[src/rtl/led_seq_pkg.sv]
// Shared types for the LED bounce sequencer: pattern modes, bounce direction
// and the LSB one-hot reset pattern.
package led_seq_pkg;

    typedef enum logic [1:0] {
        MODE_BOUNCE = 2'b00,
        MODE_ROT_L  = 2'b01,
        MODE_ROT_R  = 2'b10,
        MODE_HOLD   = 2'b11
    } mode_t;

    typedef enum logic {
        SHIFT_UP   = 1'b0,
        SHIFT_DOWN = 1'b1
    } dir_t;

    // Sliced down to NUM_LEDS by the user; widest legal pattern is 32 LEDs.
    localparam logic [31:0] LED_RESET_PATTERN = 32'h0000_0001;

endpackage

[src/rtl/led_bounce_sequencer_edge_sync.sv]
// Synchronizes an asynchronous level into clk and flags its rising edges
// with a single-cycle rise_out pulse.
module edge_sync #(
    parameter int SYNC_STAGES = 2
) (
    input  logic clk,
    input  logic reset,
    input  logic async_in,
    output logic rise_out
);

    logic [SYNC_STAGES-1:0] sync_q;
    logic                   hist_q;

    always_ff @(posedge clk or posedge reset) begin
        if (reset) begin
            sync_q <= '0;
            hist_q <= 1'b0;
        end else begin
            sync_q <= {sync_q[SYNC_STAGES-2:0], async_in};
            hist_q <= sync_q[SYNC_STAGES-1];
        end
    end

    assign rise_out = sync_q[SYNC_STAGES-1] & ~hist_q;

endmodule

[src/rtl/led_bounce_sequencer.sv]
// Steps a one-hot LED pattern on each rising edge of the divided slow clock:
// bounce between the ends, rotate left/right, or hold.
module led_bounce_sequencer
    import led_seq_pkg::*;
#(
    parameter int NUM_LEDS    = 8,
    parameter int SYNC_STAGES = 2
) (
    input  logic                clk,
    input  logic                reset,
    input  logic                slow_clk_in,
    input  logic                enable,
    input  logic [1:0]          mode,
    output logic [NUM_LEDS-1:0] led_out,
    output logic                step_tick,
    output logic                dir_out
);

    logic                rise;
    mode_t               mode_sel;
    dir_t                state_q;
    logic [NUM_LEDS-1:0] led_q;
    logic                tick_q;
    logic [NUM_LEDS-1:0] rot_l_d;
    logic [NUM_LEDS-1:0] rot_r_d;

    edge_sync #(
        .SYNC_STAGES(SYNC_STAGES)
    ) u_edge_sync (
        .clk      (clk),
        .reset    (reset),
        .async_in (slow_clk_in),
        .rise_out (rise)
    );

    assign mode_sel = mode_t'(mode);
    assign rot_l_d  = {led_q[NUM_LEDS-2:0], led_q[NUM_LEDS-1]};
    assign rot_r_d  = {led_q[0], led_q[NUM_LEDS-1:1]};

    // Pattern, direction and step pulse are all registered in the tick cycle,
    // so led_out and step_tick change together.
    always_ff @(posedge clk or posedge reset) begin
        if (reset) begin
            led_q   <= LED_RESET_PATTERN[NUM_LEDS-1:0];
            state_q <= SHIFT_UP;
            tick_q  <= 1'b0;
        end else begin
            tick_q <= 1'b0;
            if (rise && enable) begin
                case (mode_sel)
                    MODE_BOUNCE: begin
                        tick_q <= 1'b1;
                        if (state_q == SHIFT_UP) begin
                            if (led_q[NUM_LEDS-1]) begin
                                state_q <= SHIFT_DOWN;
                                led_q   <= led_q >> 1;
                            end else begin
                                led_q   <= led_q << 1;
                            end
                        end else begin
                            if (led_q[0]) begin
                                state_q <= SHIFT_UP;
                                led_q   <= led_q << 1;
                            end else begin
                                led_q   <= led_q >> 1;
                            end
                        end
                    end
                    MODE_ROT_L: begin
                        tick_q <= 1'b1;
                        led_q  <= rot_l_d;
                    end
                    MODE_ROT_R: begin
                        tick_q <= 1'b1;
                        led_q  <= rot_r_d;
                    end
                    MODE_HOLD: begin
                        tick_q <= 1'b0;
                    end
                    default: begin
                        tick_q <= 1'b0;
                    end
                endcase
            end
        end
    end

    assign led_out   = led_q;
    assign step_tick = tick_q;
    assign dir_out   = (state_q == SHIFT_DOWN);

endmodule

[config.mk]
export PLATFORM = asap7
export DESIGN_NAME = led_bounce_sequencer
export DESIGN_NICKNAME = d
export VERILOG_FILES = /design/src/rtl/led_seq_pkg.sv /design/src/rtl/led_bounce_sequencer_edge_sync.sv /design/src/rtl/led_bounce_sequencer.sv
export SDC_FILE = /design/constraint.sdc
export NUM_CORES = 1
export LEC_CHECK = 0
export BUFFER_PORTS_ARGS = -buffer_cell BUFx2_ASAP7_75t_R
export CAP_MARGIN = 20
export CORE_MARGIN = 2
export CORE_UTILIZATION = 50
export CORNER = TC
export CTS_CLUSTER_DIAMETER = 50
export DETAILED_ROUTE_END_ITERATION = 8
export PLACE_DENSITY = 0.78
export SYNTH_ARGS = -nofsm -noshare
export SYNTH_HDL_FRONTEND = slang
export SYNTH_HIERARCHICAL = 1
export SYNTH_MINIMUM_KEEP_SIZE = 0
export SYNTH_SLANG_ARGS = --single-unit
[constraint.sdc]
# times in ps, capacitances in fF
create_clock -name clk -period 195 [get_ports clk]
set_input_delay 19.5 -clock clk [delete_from_list [all_inputs] [get_ports clk]]
set_output_delay 19.5 -clock clk [all_outputs]
set_load 5 [all_outputs]
==> results.txt, run 1 <==
Status -> finished with violations
Ant diodes -> 0
Max_cap viols -> 0
Final hold violation count -> 0
Minimum clock period -> 214 ps
DR WL M3 -> 137 um
H-tree depth -> 1
Routed length per instance -> 1.59 um
First-pass GRT wire length -> 476 um
Syn Inst Count -> 90
Pwr/cell area -> 25800 mW/mm^2
Worst setup EP type -> register
Yosys warnings -> 33
Placed Area -> 16.1 sq um
Synth area leaders -> DFFASRHQNx1 40%, AO21x1 9.3%, OA21x2 5.8%
Largest area contributor in the netlist -> DFFASRHQNx1
Drt via density -> 6.04
Full die area -> 80.1 sq um
Pin count of the biggest net entering global routing -> 11
Die height -> 8.95 um
M2 Wirelength -> 102 um
Most frequent cells in the layout -> 26 x BUFx3, 19 x BUFx2, 13 x DFFASRHQNx1, 13 x TIEHIx1
Via count -> 1118
Final instance area -> 18.4 sq um
Final WS setup -> -18.9 ps
Final Cycle Share -> 110%
Starting Density -> 54.9%
Post-synthesis adder-cell area fraction -> 0%
Die Wd -> 8.95 um
CTS tree -> done
Routability cong. -> 0.520
Hold Path Class -> in -> async
Ys flop type -> DFFASRHQNx1
Synth async-reset ratio -> 100%
Sink Count -> 13
Routed Antenna Nets -> 0
Max clock buf depth -> 2
Tot GR Track Use -> 4.66%
Netlist cell types -> 26
Rel. slew slack -> 80.5%
Final setup fails -> 11
GRT Residual Overflow -> 0
Worst-path clk slew -> 27 ps
Clock Skew -> 3.86 ps
Peak supply drop -> 12000 uV
Setup CP Type -> reg -> reg
Measured slew at the worst slew-check pin -> 62.3 ps
Routed WL -> 294 um
Type of origin of the critical path -> register
R2r worst-path depth -> 6
Clock Latency Late Sink -> 43 ps
DRC viols -> 0
RSZ-0062 raised after global routing -> true
Fraction of layout cells with a size suffix above 1 -> 51.0%
Mapped Avg Cell Area -> 0.136 sq um
Netlist Area Pre-Place -> 12.2 sq um
Violated checks -> setup timing
Final Max Slew Viols -> 0
Vias in the first global route -> 1019
DRT iter0 DRCs -> 32
Yosys reg bits -> 13
Commonest non-fill, non-tap cell in the layout -> BUFx3
P_leak -> 0.0143 uW
Worst EP arrival -> 252 ps
P&R area growth vs syn -> 50.0%
Compound-Gate Fraction of Synth Area -> 34.4%
Rows -> 17
PortBufs -> 15
Seq/Total Area, Yosys -> 40.2%
Critical Path RT -> 233 ps
PnR Total Power -> 473 uW
Simple-gate share of the synthesized area -> 15.5%
Top-area cell type share of the netlist area -> 40.2%
Fmax -> 4680 MHz
Dpl hpwl -> 218 um
Core area -> 22.3 sq um
Final nets -> 158
CTS Root Cell -> BUFx2
First-pass DRT Iterations -> 2
XOR/XNOR Fraction of Synth Area -> 1.31%
Ports -> 16
M4 WL -> 42 um
Largest family of logic cells by synthesized area -> compound AO/OA/AOI/OAI gates
CTS Buf Count -> 3
CP Max Fanout -> 5
through the flow:
stage                     std cells  setup slack [ps]  TNS (ps)  hold WS (ps)  util, %
final                           185             -18.9      -142          3.55     82.4
after global routing            185             -22.6      -188          1.81     82.4
after floorplan                 101             -28.6      -141          5.04        -
after global placement          164             -17.6      -108          24.4     72.2
after CTS                       179             -17.4      -141          2.25     79.3
after detailed placement        164             -20.8      -127          25.3     72.2
Yosys cell counts (2+ instances only):
master,count
AOI21x1,2
AOI211x1,4
OA21x2,7
NAND2x1,5
TIEHIx1,2
INVx1,15
OA211x2,2
NOR2x1,4
OR3x1,3
AND3x1,2
AO21x1,13
DFFASRHQNx1,13
AND2x4,2
OA22x2,4
per-layer routing:
layer	vias up	part of all wire, %	GRT usage [%]
M3	95	47	8.87
M1	414	-	-
M4	14	14	1.96
M7	-	0	0
M6	0	0	0
M5	0	3.7	1.52
M2	595	35	10.4
registers in the layout, summed over array words and instances (netlist names):
name / flops
led_out: 8
step_tick: 1
u_edge_sync/hist_q: 1
u_edge_sync/sync_q: 2
dir_out: 1
worst max-delay path: stages (launching register included):
cell,delay [ps]
DFFASRHQNx1,71
INVx4,12
AND2x4,20
NAND2x2,12
AO21x2,35
AO32x1,33
OR2x2,24
kinds of logic after synthesis:
| group | after synthesis |
|---|---|
| AND/OR/NAND/NOR | 19 |
| AO/OA/AOI/OAI | 36 |
| other | 2 |
| buffers and inverters | 19 |
| flip-flops | 13 |
| XOR/XNOR | 1 |
final timing paths:
check | start | endpoint | slack, ps
worst max-delay path | u_edge_sync/sync_q[1]$_DFF_PP0_ | led_out[7]$_DFFE_PP0P_ | -19
worst min-delay path | reset | led_out[5]$_DFFE_PP0P_ | 4
worst max register to register | u_edge_sync/sync_q[1]$_DFF_PP0_ | led_out[7]$_DFFE_PP0P_ | -19
worst min register to register | u_edge_sync/sync_q[0]$_DFF_PP0_ | u_edge_sync/sync_q[1]$_DFF_PP0_ | 48
max in group asynchronous | reset | led_out[1]$_DFFE_PP0P_ | 137
min in group clk | slow_clk_in | u_edge_sync/sync_q[0]$_DFF_PP0_ | 7
area by class of cell:
type | count | area [sq um]
Clock buffer | 4 | 0.423
Inverter | 17 | 0.889
Fill cell | 113 | 3.94
Sequential cell | 13 | 4.93
Tap cell | 34 | 0.991
Multi-Input combinational cell | 56 | 6.28
Tie cell | 13 | 0.569
Timing Repair Buffer | 48 | 4.29
what timing repair did:
| action | in CTS | in global routing |
|---|---|---|
| setup endpoints to repair | 15 | 14 |
| setup buffers | 7 | 6 |
| resized for setup | 11 | 5 |
| hold buffers | 4 | 0 |
| pin swaps | 3 | 2 |
| endpoints found under the hold margin | 9 | 0 |
report_power, final:
part	total (uW)	leakage [uW]	internal (uW)	switching, uW
Sequential	116	0.00236	99.4	16.2
Combinational	293	0.0114	148	145
Clock	64.7	0.000512	37.2	27.5
Note: power is estimated with default switching activity, not from simulation.
==> inputs of run 2 (changes only) <==
--- a/config.mk
+++ b/config.mk
@@ -7,7 +7,7 @@
 export LEC_CHECK = 0
 export BUFFER_PORTS_ARGS = -buffer_cell BUFx2_ASAP7_75t_R
 export CAP_MARGIN = 20
-export CORE_MARGIN = 2
+export CORE_MARGIN = 1
 export CORE_UTILIZATION = 50
 export CORNER = TC
 export CTS_CLUSTER_DIAMETER = 50
==> results.txt, run 2 (synthesis gave the netlist of run 1 again) <==
Clock share of power -> 10.5% (-3.2 points)
Measured slew at the worst slew-check pin -> 91.3 ps (+29.0 ps)
Max clock buf depth -> 2 (unchanged)
M4 WL -> 29 um (-31%)
Critical R2R Launch -> dir_out$_DFFE_PP0P_
Core area -> 23.9 sq um (+7.1%)
CP endpoint -> led_out[0]$_DFFE_PP1P_
Max reg flops -> 8 (unchanged)
Via count -> 1092 (-2.3%)
Critical Path Source -> dir_out$_DFFE_PP0P_
Ports -> 16 (unchanged)
Pin count of the biggest net entering global routing -> 11 (unchanged)
Dpl hpwl -> 187 um (-14%)
Final setup fails -> 11 (unchanged)
Clock Latency Late Sink -> 42 ps (about the same)
Combinational share of power -> 62.3% (+0.4 points)
M2 Wirelength -> 99 um (-2.9%)
R2R setup slack -> -23 ps (-4 ps)
CP Max Fanout -> 4 (-1)
Fraction of layout cells with a size suffix above 1 -> 50.7% (-0.33 points)
Pwr/cell area -> 24400 mW/mm^2 (-5.1%)
Ant diodes -> 0 (unchanged)
Rows -> 18 (+1)
H-tree depth -> 1 (unchanged)
Seq pwr share -> 27.2% (+2.8 points)
WHS -> 11.7 ps (+8.15 ps)
Starting Density -> 51.3% (-3.6 points)
First-pass DRT Iterations -> 2 (unchanged)
Minimum clock period -> 218 ps (+4.45 ps)
Cells after DPL -> 164 (unchanged)
Final hold violation count -> 0 (unchanged)
Clock Skew -> 4.23 ps (+0.365 ps)
Routed WL -> 279 um (-5.1%)
Rel. slew slack -> 71.5% (-9.0 points)
DRT iter0 DRCs -> 8 (-75%)
Routability cong. -> 0.473 (-9.0%)
Final WS setup -> -23.3 ps (-4.45 ps)
R2r worst-path depth -> 4 (-2)
Final nets -> 157 (-0.63%)
Violated checks -> setup timing
Routed length per instance -> 1.50 um (-5.6%)
Setup tns final -> -169 ps (-26.9 ps)
Routed Antenna Nets -> 0 (unchanged)
DR WL M3 -> 138 um (+0.73%)
Die height -> 6.95 um (-22%)
R2R Path End -> led_out[0]$_DFFE_PP1P_
Post-Place Setup Slack -> -21.9 ps (-1.17 ps)
Die Wd -> 6.95 um (-22%)
Final Non-Filler Cells -> 186 (+0.54%)
Switching Fraction -> 41.4% (+1.5 points)
Worst-path clk slew -> 26 ps (about the same)
P&R area growth vs syn -> 48.7%
P_leak -> 0.0140 uW (-1.5%)
Type of origin of the critical path -> register
Peak supply drop -> 12500 uV (+3.9%)
Fmax -> 4580 MHz (-2.0%)
Commonest non-fill, non-tap cell in the layout -> BUFx3
Setup CP Type -> reg -> reg
Final Max Slew Viols -> 0 (unchanged)
Final Cycle Share -> 112% (+2.3 points)
GRT Residual Overflow -> 0 (unchanged)
Sink Count -> 13 (unchanged)
Status -> finished with violations
Worst EP arrival -> 245 ps (-7 ps)
DRC viols -> 0 (unchanged)
Most frequent cells in the layout -> 25 x BUFx3, 20 x BUFx2, 13 x DFFASRHQNx1, 13 x TIEHIx1
RSZ-0062 raised after global routing -> true
Critical Path RT -> 221 ps (-12 ps)
Full die area -> 48.3 sq um (-40%)
PortBufs -> 15 (unchanged)
Max_cap viols -> 0 (unchanged)
Hold Path Class -> in -> async
Pint -> 261 uW (-8.3%)
CTS Buf Count -> 3 (unchanged)
CTS tree -> done
Tot GR Track Use -> 7.39% (+2.7 points)
First-pass GRT wire length -> 458 um (-3.8%)
Vias in the first global route -> 1060 (+4.0%)
Drt via density -> 5.87 (-2.9%)
CTS Root Cell -> BUFx2
Worst setup EP type -> register
Sw power -> 184 uW (-2.5%)
run 2: changes by cell type in the layout (fill, tap and decap cells not counted), sizes merged:
cell	before	now
BUF	52	51
run 2: worst max-delay path, stage by stage (launching register included):
cell and delay, ps:
DFFASRHQNx1 82, AND2x4 34, OR3x1 31, OA211x2 38, AOI221x1 15
run 2: cell type report:
type | count | area [sq um]
tap | 36 | 1.05
sequential | 13 | 4.93
inverter | 17 | 0.860
timing repair buffer | 47 | 4.23
tie | 13 | 0.569
clock buffer | 4 | 0.292
fill | 115 | 5.67
multi-input combinational | 56 | 6.28
run 2: how the worst min path moves through the flow:
stage | start | endpoint | slack, ps | depth (start not counted)
finish | reset | led_out[5]$_DFFE_PP0P_ | 12 | 3
global route | slow_clk_in | u_edge_sync/sync_q[0]$_DFF_PP0_ | 11 | 3
CTS | reset | u_edge_sync/sync_q[0]$_DFF_PP0_ | 10 | 4
detailed placement | reset | u_edge_sync/sync_q[0]$_DFF_PP0_ | 25 | 2
global placement | reset | u_edge_sync/sync_q[0]$_DFF_PP0_ | 24 | 2
floorplan | reset | u_edge_sync/hist_q$_DFF_PP0_ | 5 | 1
run 2: repair_timing:
action	in CTS	in global routing
hold buffers	4	0
hold endpoints to repair	13	0
endpoints found under the setup margin	14	15
resized for setup	15	2
cloned	0	0
setup buffers	8	6
pin swaps	13	6
run 2: routing by layer:
metal	part of all wire [%]	GRT usage [%]	vias up
M6	0	0	0
M4	10	2.04	16
M7	0	0	-
M5	4.7	3.13	0
M2	35	15.7	578
M1	-	-	412
M3	49	15.2	86
run 2: power groups by stage:
stage	registers [uW]	clock network (uW)	logic, uW
global route	122	49.1	288
global placement	130	0	207
detailed placement	130	0	208
floorplan	130	0	148
CTS	124	46.9	250
finish	121	46.6	277
run 2: metrics by stage:
| stage | instance area (sq um) | utilization, % | total power [uW] |
|---|---|---|---|
| after detailed placement | 16.0 | 66.9 | 338 |
| after global placement | 16.0 | 66.9 | 337 |
| after floorplan | 12.8 | - | 279 |
| final | 18.2 | 76.3 | 445 |
| after CTS | 17.6 | 73.8 | 421 |
| after global routing | 18.2 | 76.3 | 459 |
==> inputs of run 3 (changes only) <==
--- a/config.mk
+++ b/config.mk
@@ -7,8 +7,10 @@
 export LEC_CHECK = 0
 export BUFFER_PORTS_ARGS = -buffer_cell BUFx2_ASAP7_75t_R
 export CAP_MARGIN = 20
+export CELL_PAD_IN_SITES_DETAIL_PLACEMENT = 0
+export CELL_PAD_IN_SITES_GLOBAL_PLACEMENT = 2
 export CORE_MARGIN = 1
-export CORE_UTILIZATION = 50
+export CORE_UTILIZATION = 33
 export CORNER = TC
 export CTS_CLUSTER_DIAMETER = 50
 export DETAILED_ROUTE_END_ITERATION = 8
==> results.txt, run 3 (synthesis gave the netlist of run 1 again) <==
Type of origin of the critical path -> register
Rel. slew slack -> 79.7% (+8.2 points)
R2R setup slack -> -22 ps (+2 ps)
Pwr/cell area -> 24900 mW/mm^2 (+1.9%)
Fmax -> 4610 MHz (+0.70%)
Status -> finished with violations
Routed WL -> 284 um (+1.8%)
Ant diodes -> 0 (unchanged)
Violated checks -> setup timing
GRT Residual Overflow -> 0 (unchanged)
Tot GR Track Use -> 5.66% (-1.7 points)
Minimum clock period -> 217 ps (-1.52 ps)
PortBufs -> 15 (unchanged)
Via count -> 1084 (-0.73%)
CTS tree -> done
Final Max Slew Viols -> 0 (unchanged)
Drt via density -> 5.45 (-7.2%)
Vias in the first global route -> 1042 (-1.7%)
Final WS setup -> -21.8 ps (+1.52 ps)
Commonest non-fill, non-tap cell in the layout -> BUFx3
Die height -> 8.09 um (+16%)
Routed length per instance -> 1.43 um (-4.9%)
Final Util -> 53.3% (-23 points)
Dpl hpwl -> 218 um (+16%)
WHS -> 1.63 ps (-10.1 ps)
Hold Path Class -> in -> async
DRC viols -> 0 (unchanged)
P&R area growth vs syn -> 56.3%
R2r worst-path depth -> 6 (+2)
RSZ-0062 raised after global routing -> true
R2R Path End -> led_out[4]$_DFFE_PP0P_
Pin count of the biggest net entering global routing -> 10 (-1)
Most frequent cells in the layout -> 27 x BUFx3, 19 x BUFx2, 13 x DFFASRHQNx1, 13 x TIEHIx1
Routability cong. -> 0.471 (-0.42%)
Full die area -> 65.5 sq um (+36%)
Worst-path clk slew -> 27 ps (about the same)
Worst setup EP type -> register
Sink Count -> 13 (unchanged)
DRT iter0 DRCs -> 5 (-3)
CTS Buf Count -> 3 (unchanged)
Max_cap viols -> 0 (unchanged)
Max reg flops -> 8 (unchanged)
Cells after DPL -> 176 (+7.3%)
Starting Density -> 34.1% (-17 points)
First-pass GRT wire length -> 467 um (+2.0%)
Die Wd -> 8.09 um (+16%)
Final Cycle Share -> 111% (-0.78 points)
P_leak -> 0.0152 uW (+8.6%)
CP Max Fanout -> 5 (+1)
First-pass DRT Iterations -> 2 (unchanged)
Final nets -> 162 (+3.2%)
Clock Latency Late Sink -> 43 ps (about the same)
Max clock buf depth -> 2 (unchanged)
CTS Root Cell -> BUFx2
Core area -> 35.9 sq um (+50%)
Final setup fails -> 12 (+1)
Routed Antenna Nets -> 0 (unchanged)
Ports -> 16 (unchanged)
Worst EP arrival -> 245 ps (about the same)
Peak supply drop -> 7080 uV (-43%)
Final hold violation count -> 0 (unchanged)
Measured slew at the worst slew-check pin -> 64.9 ps (-26.4 ps)
Critical Path RT -> 223 ps (+2 ps)
Final Non-Filler Cells -> 199 (+7.0%)
Fraction of layout cells with a size suffix above 1 -> 52.3% (+1.6 points)
Rows -> 22 (+4)
Critical R2R Launch -> dir_out$_DFFE_PP0P_
H-tree depth -> 1 (unchanged)
Setup CP Type -> reg -> reg
Clock Skew -> 3.06 ps (-1.16 ps)
## run 3: cell count changes in the layout (fill, tap and decap cells not counted)
| cell | delta |
|---|---|
| BUFx4f | +2 |
| BUFx6f | +1 |
| INVx3 | +1 |
| BUFx2 | -1 |
| INVx2 | -1 |
| BUFx3 | +2 |
| BUFx10 | +1 |
## run 3: layout make-up
| class | count | area, sq um |
|---|---|---|
| Fill cell | 216 | 16.8 |
| Multi-Input combinational cell | 56 | 6.28 |
| Sequential cell | 13 | 4.93 |
| Timing Repair Buffer | 52 | 4.78 |
| Tap cell | 44 | 1.28 |
| Inverter | 17 | 0.875 |
| Tie cell | 13 | 0.569 |
| Clock buffer | 4 | 0.423 |
## run 3: per-layer routing
| layer | share of wire (%) | up-vias | routed length [um] | global-route usage [%] |
|---|---|---|---|---|
| M4 | 7.0 | 13 | 20 | 1.69 |
| M6 | 0 | 0 | 0 | 0 |
| M2 | 37 | 601 | 105 | 11.4 |
| M1 | - | 422 | - | - |
| M7 | 0 | - | 0 | 0 |
| M3 | 52 | 48 | 148 | 12.4 |
| M5 | 3.2 | 0 | 9 | 1.90 |
## run 3: worst max path at each step
stage	from	to	slack, ps
2_1_floorplan	dir_out$_DFFE_PP0P_	led_out[0]$_DFFE_PP1P_	-29
3_3_place_gp	dir_out$_DFFE_PP0P_	led_out[0]$_DFFE_PP1P_	-19
3_5_place_dp	dir_out$_DFFE_PP0P_	led_out[0]$_DFFE_PP1P_	-23
4_1_cts	dir_out$_DFFE_PP0P_	led_out[0]$_DFFE_PP1P_	-19
5_1_grt	dir_out$_DFFE_PP0P_	led_out[0]$_DFFE_PP1P_	-26
6_report	dir_out$_DFFE_PP0P_	led_out[4]$_DFFE_PP0P_	-22
## run 3: metrics by stage
stage | area, sq um | setup WS, ps | total power, uW | TNS, ps
final | 19.1 | -21.8 | 477 | -167
after global routing | 19.1 | -25.6 | 492 | -214
after CTS | 18.7 | -19.3 | 461 | -153
after detailed placement | 16.6 | -23.2 | 352 | -134
after global placement | 16.6 | -18.8 | 352 | -111
after floorplan | 12.8 | -28.6 | 279 | -141
## run 3: timing repair
item	4_1_cts	5_1_grt
pin swaps	6	2
cloned	0	0
resized for setup	14	3
hold endpoints to repair	9	0
setup endpoints to repair	15	15
setup buffers	11	5
hold buffers	4	0
## run 3: where the power goes
part           switching [uW]  leakage (uW)  internal, uW
combinational             146        0.0124           151
sequential               14.9       0.00236          99.4
clock                    28.5      0.000512          37.2
## run 3: critical path, stage by stage (launching register included)
cell and delay [ps]:
DFFASRHQNx1 65, BUFx3 28, AND2x4 25, BUFx4f 20
OA21x2 24, AOI211x1 14, OA22x2 24
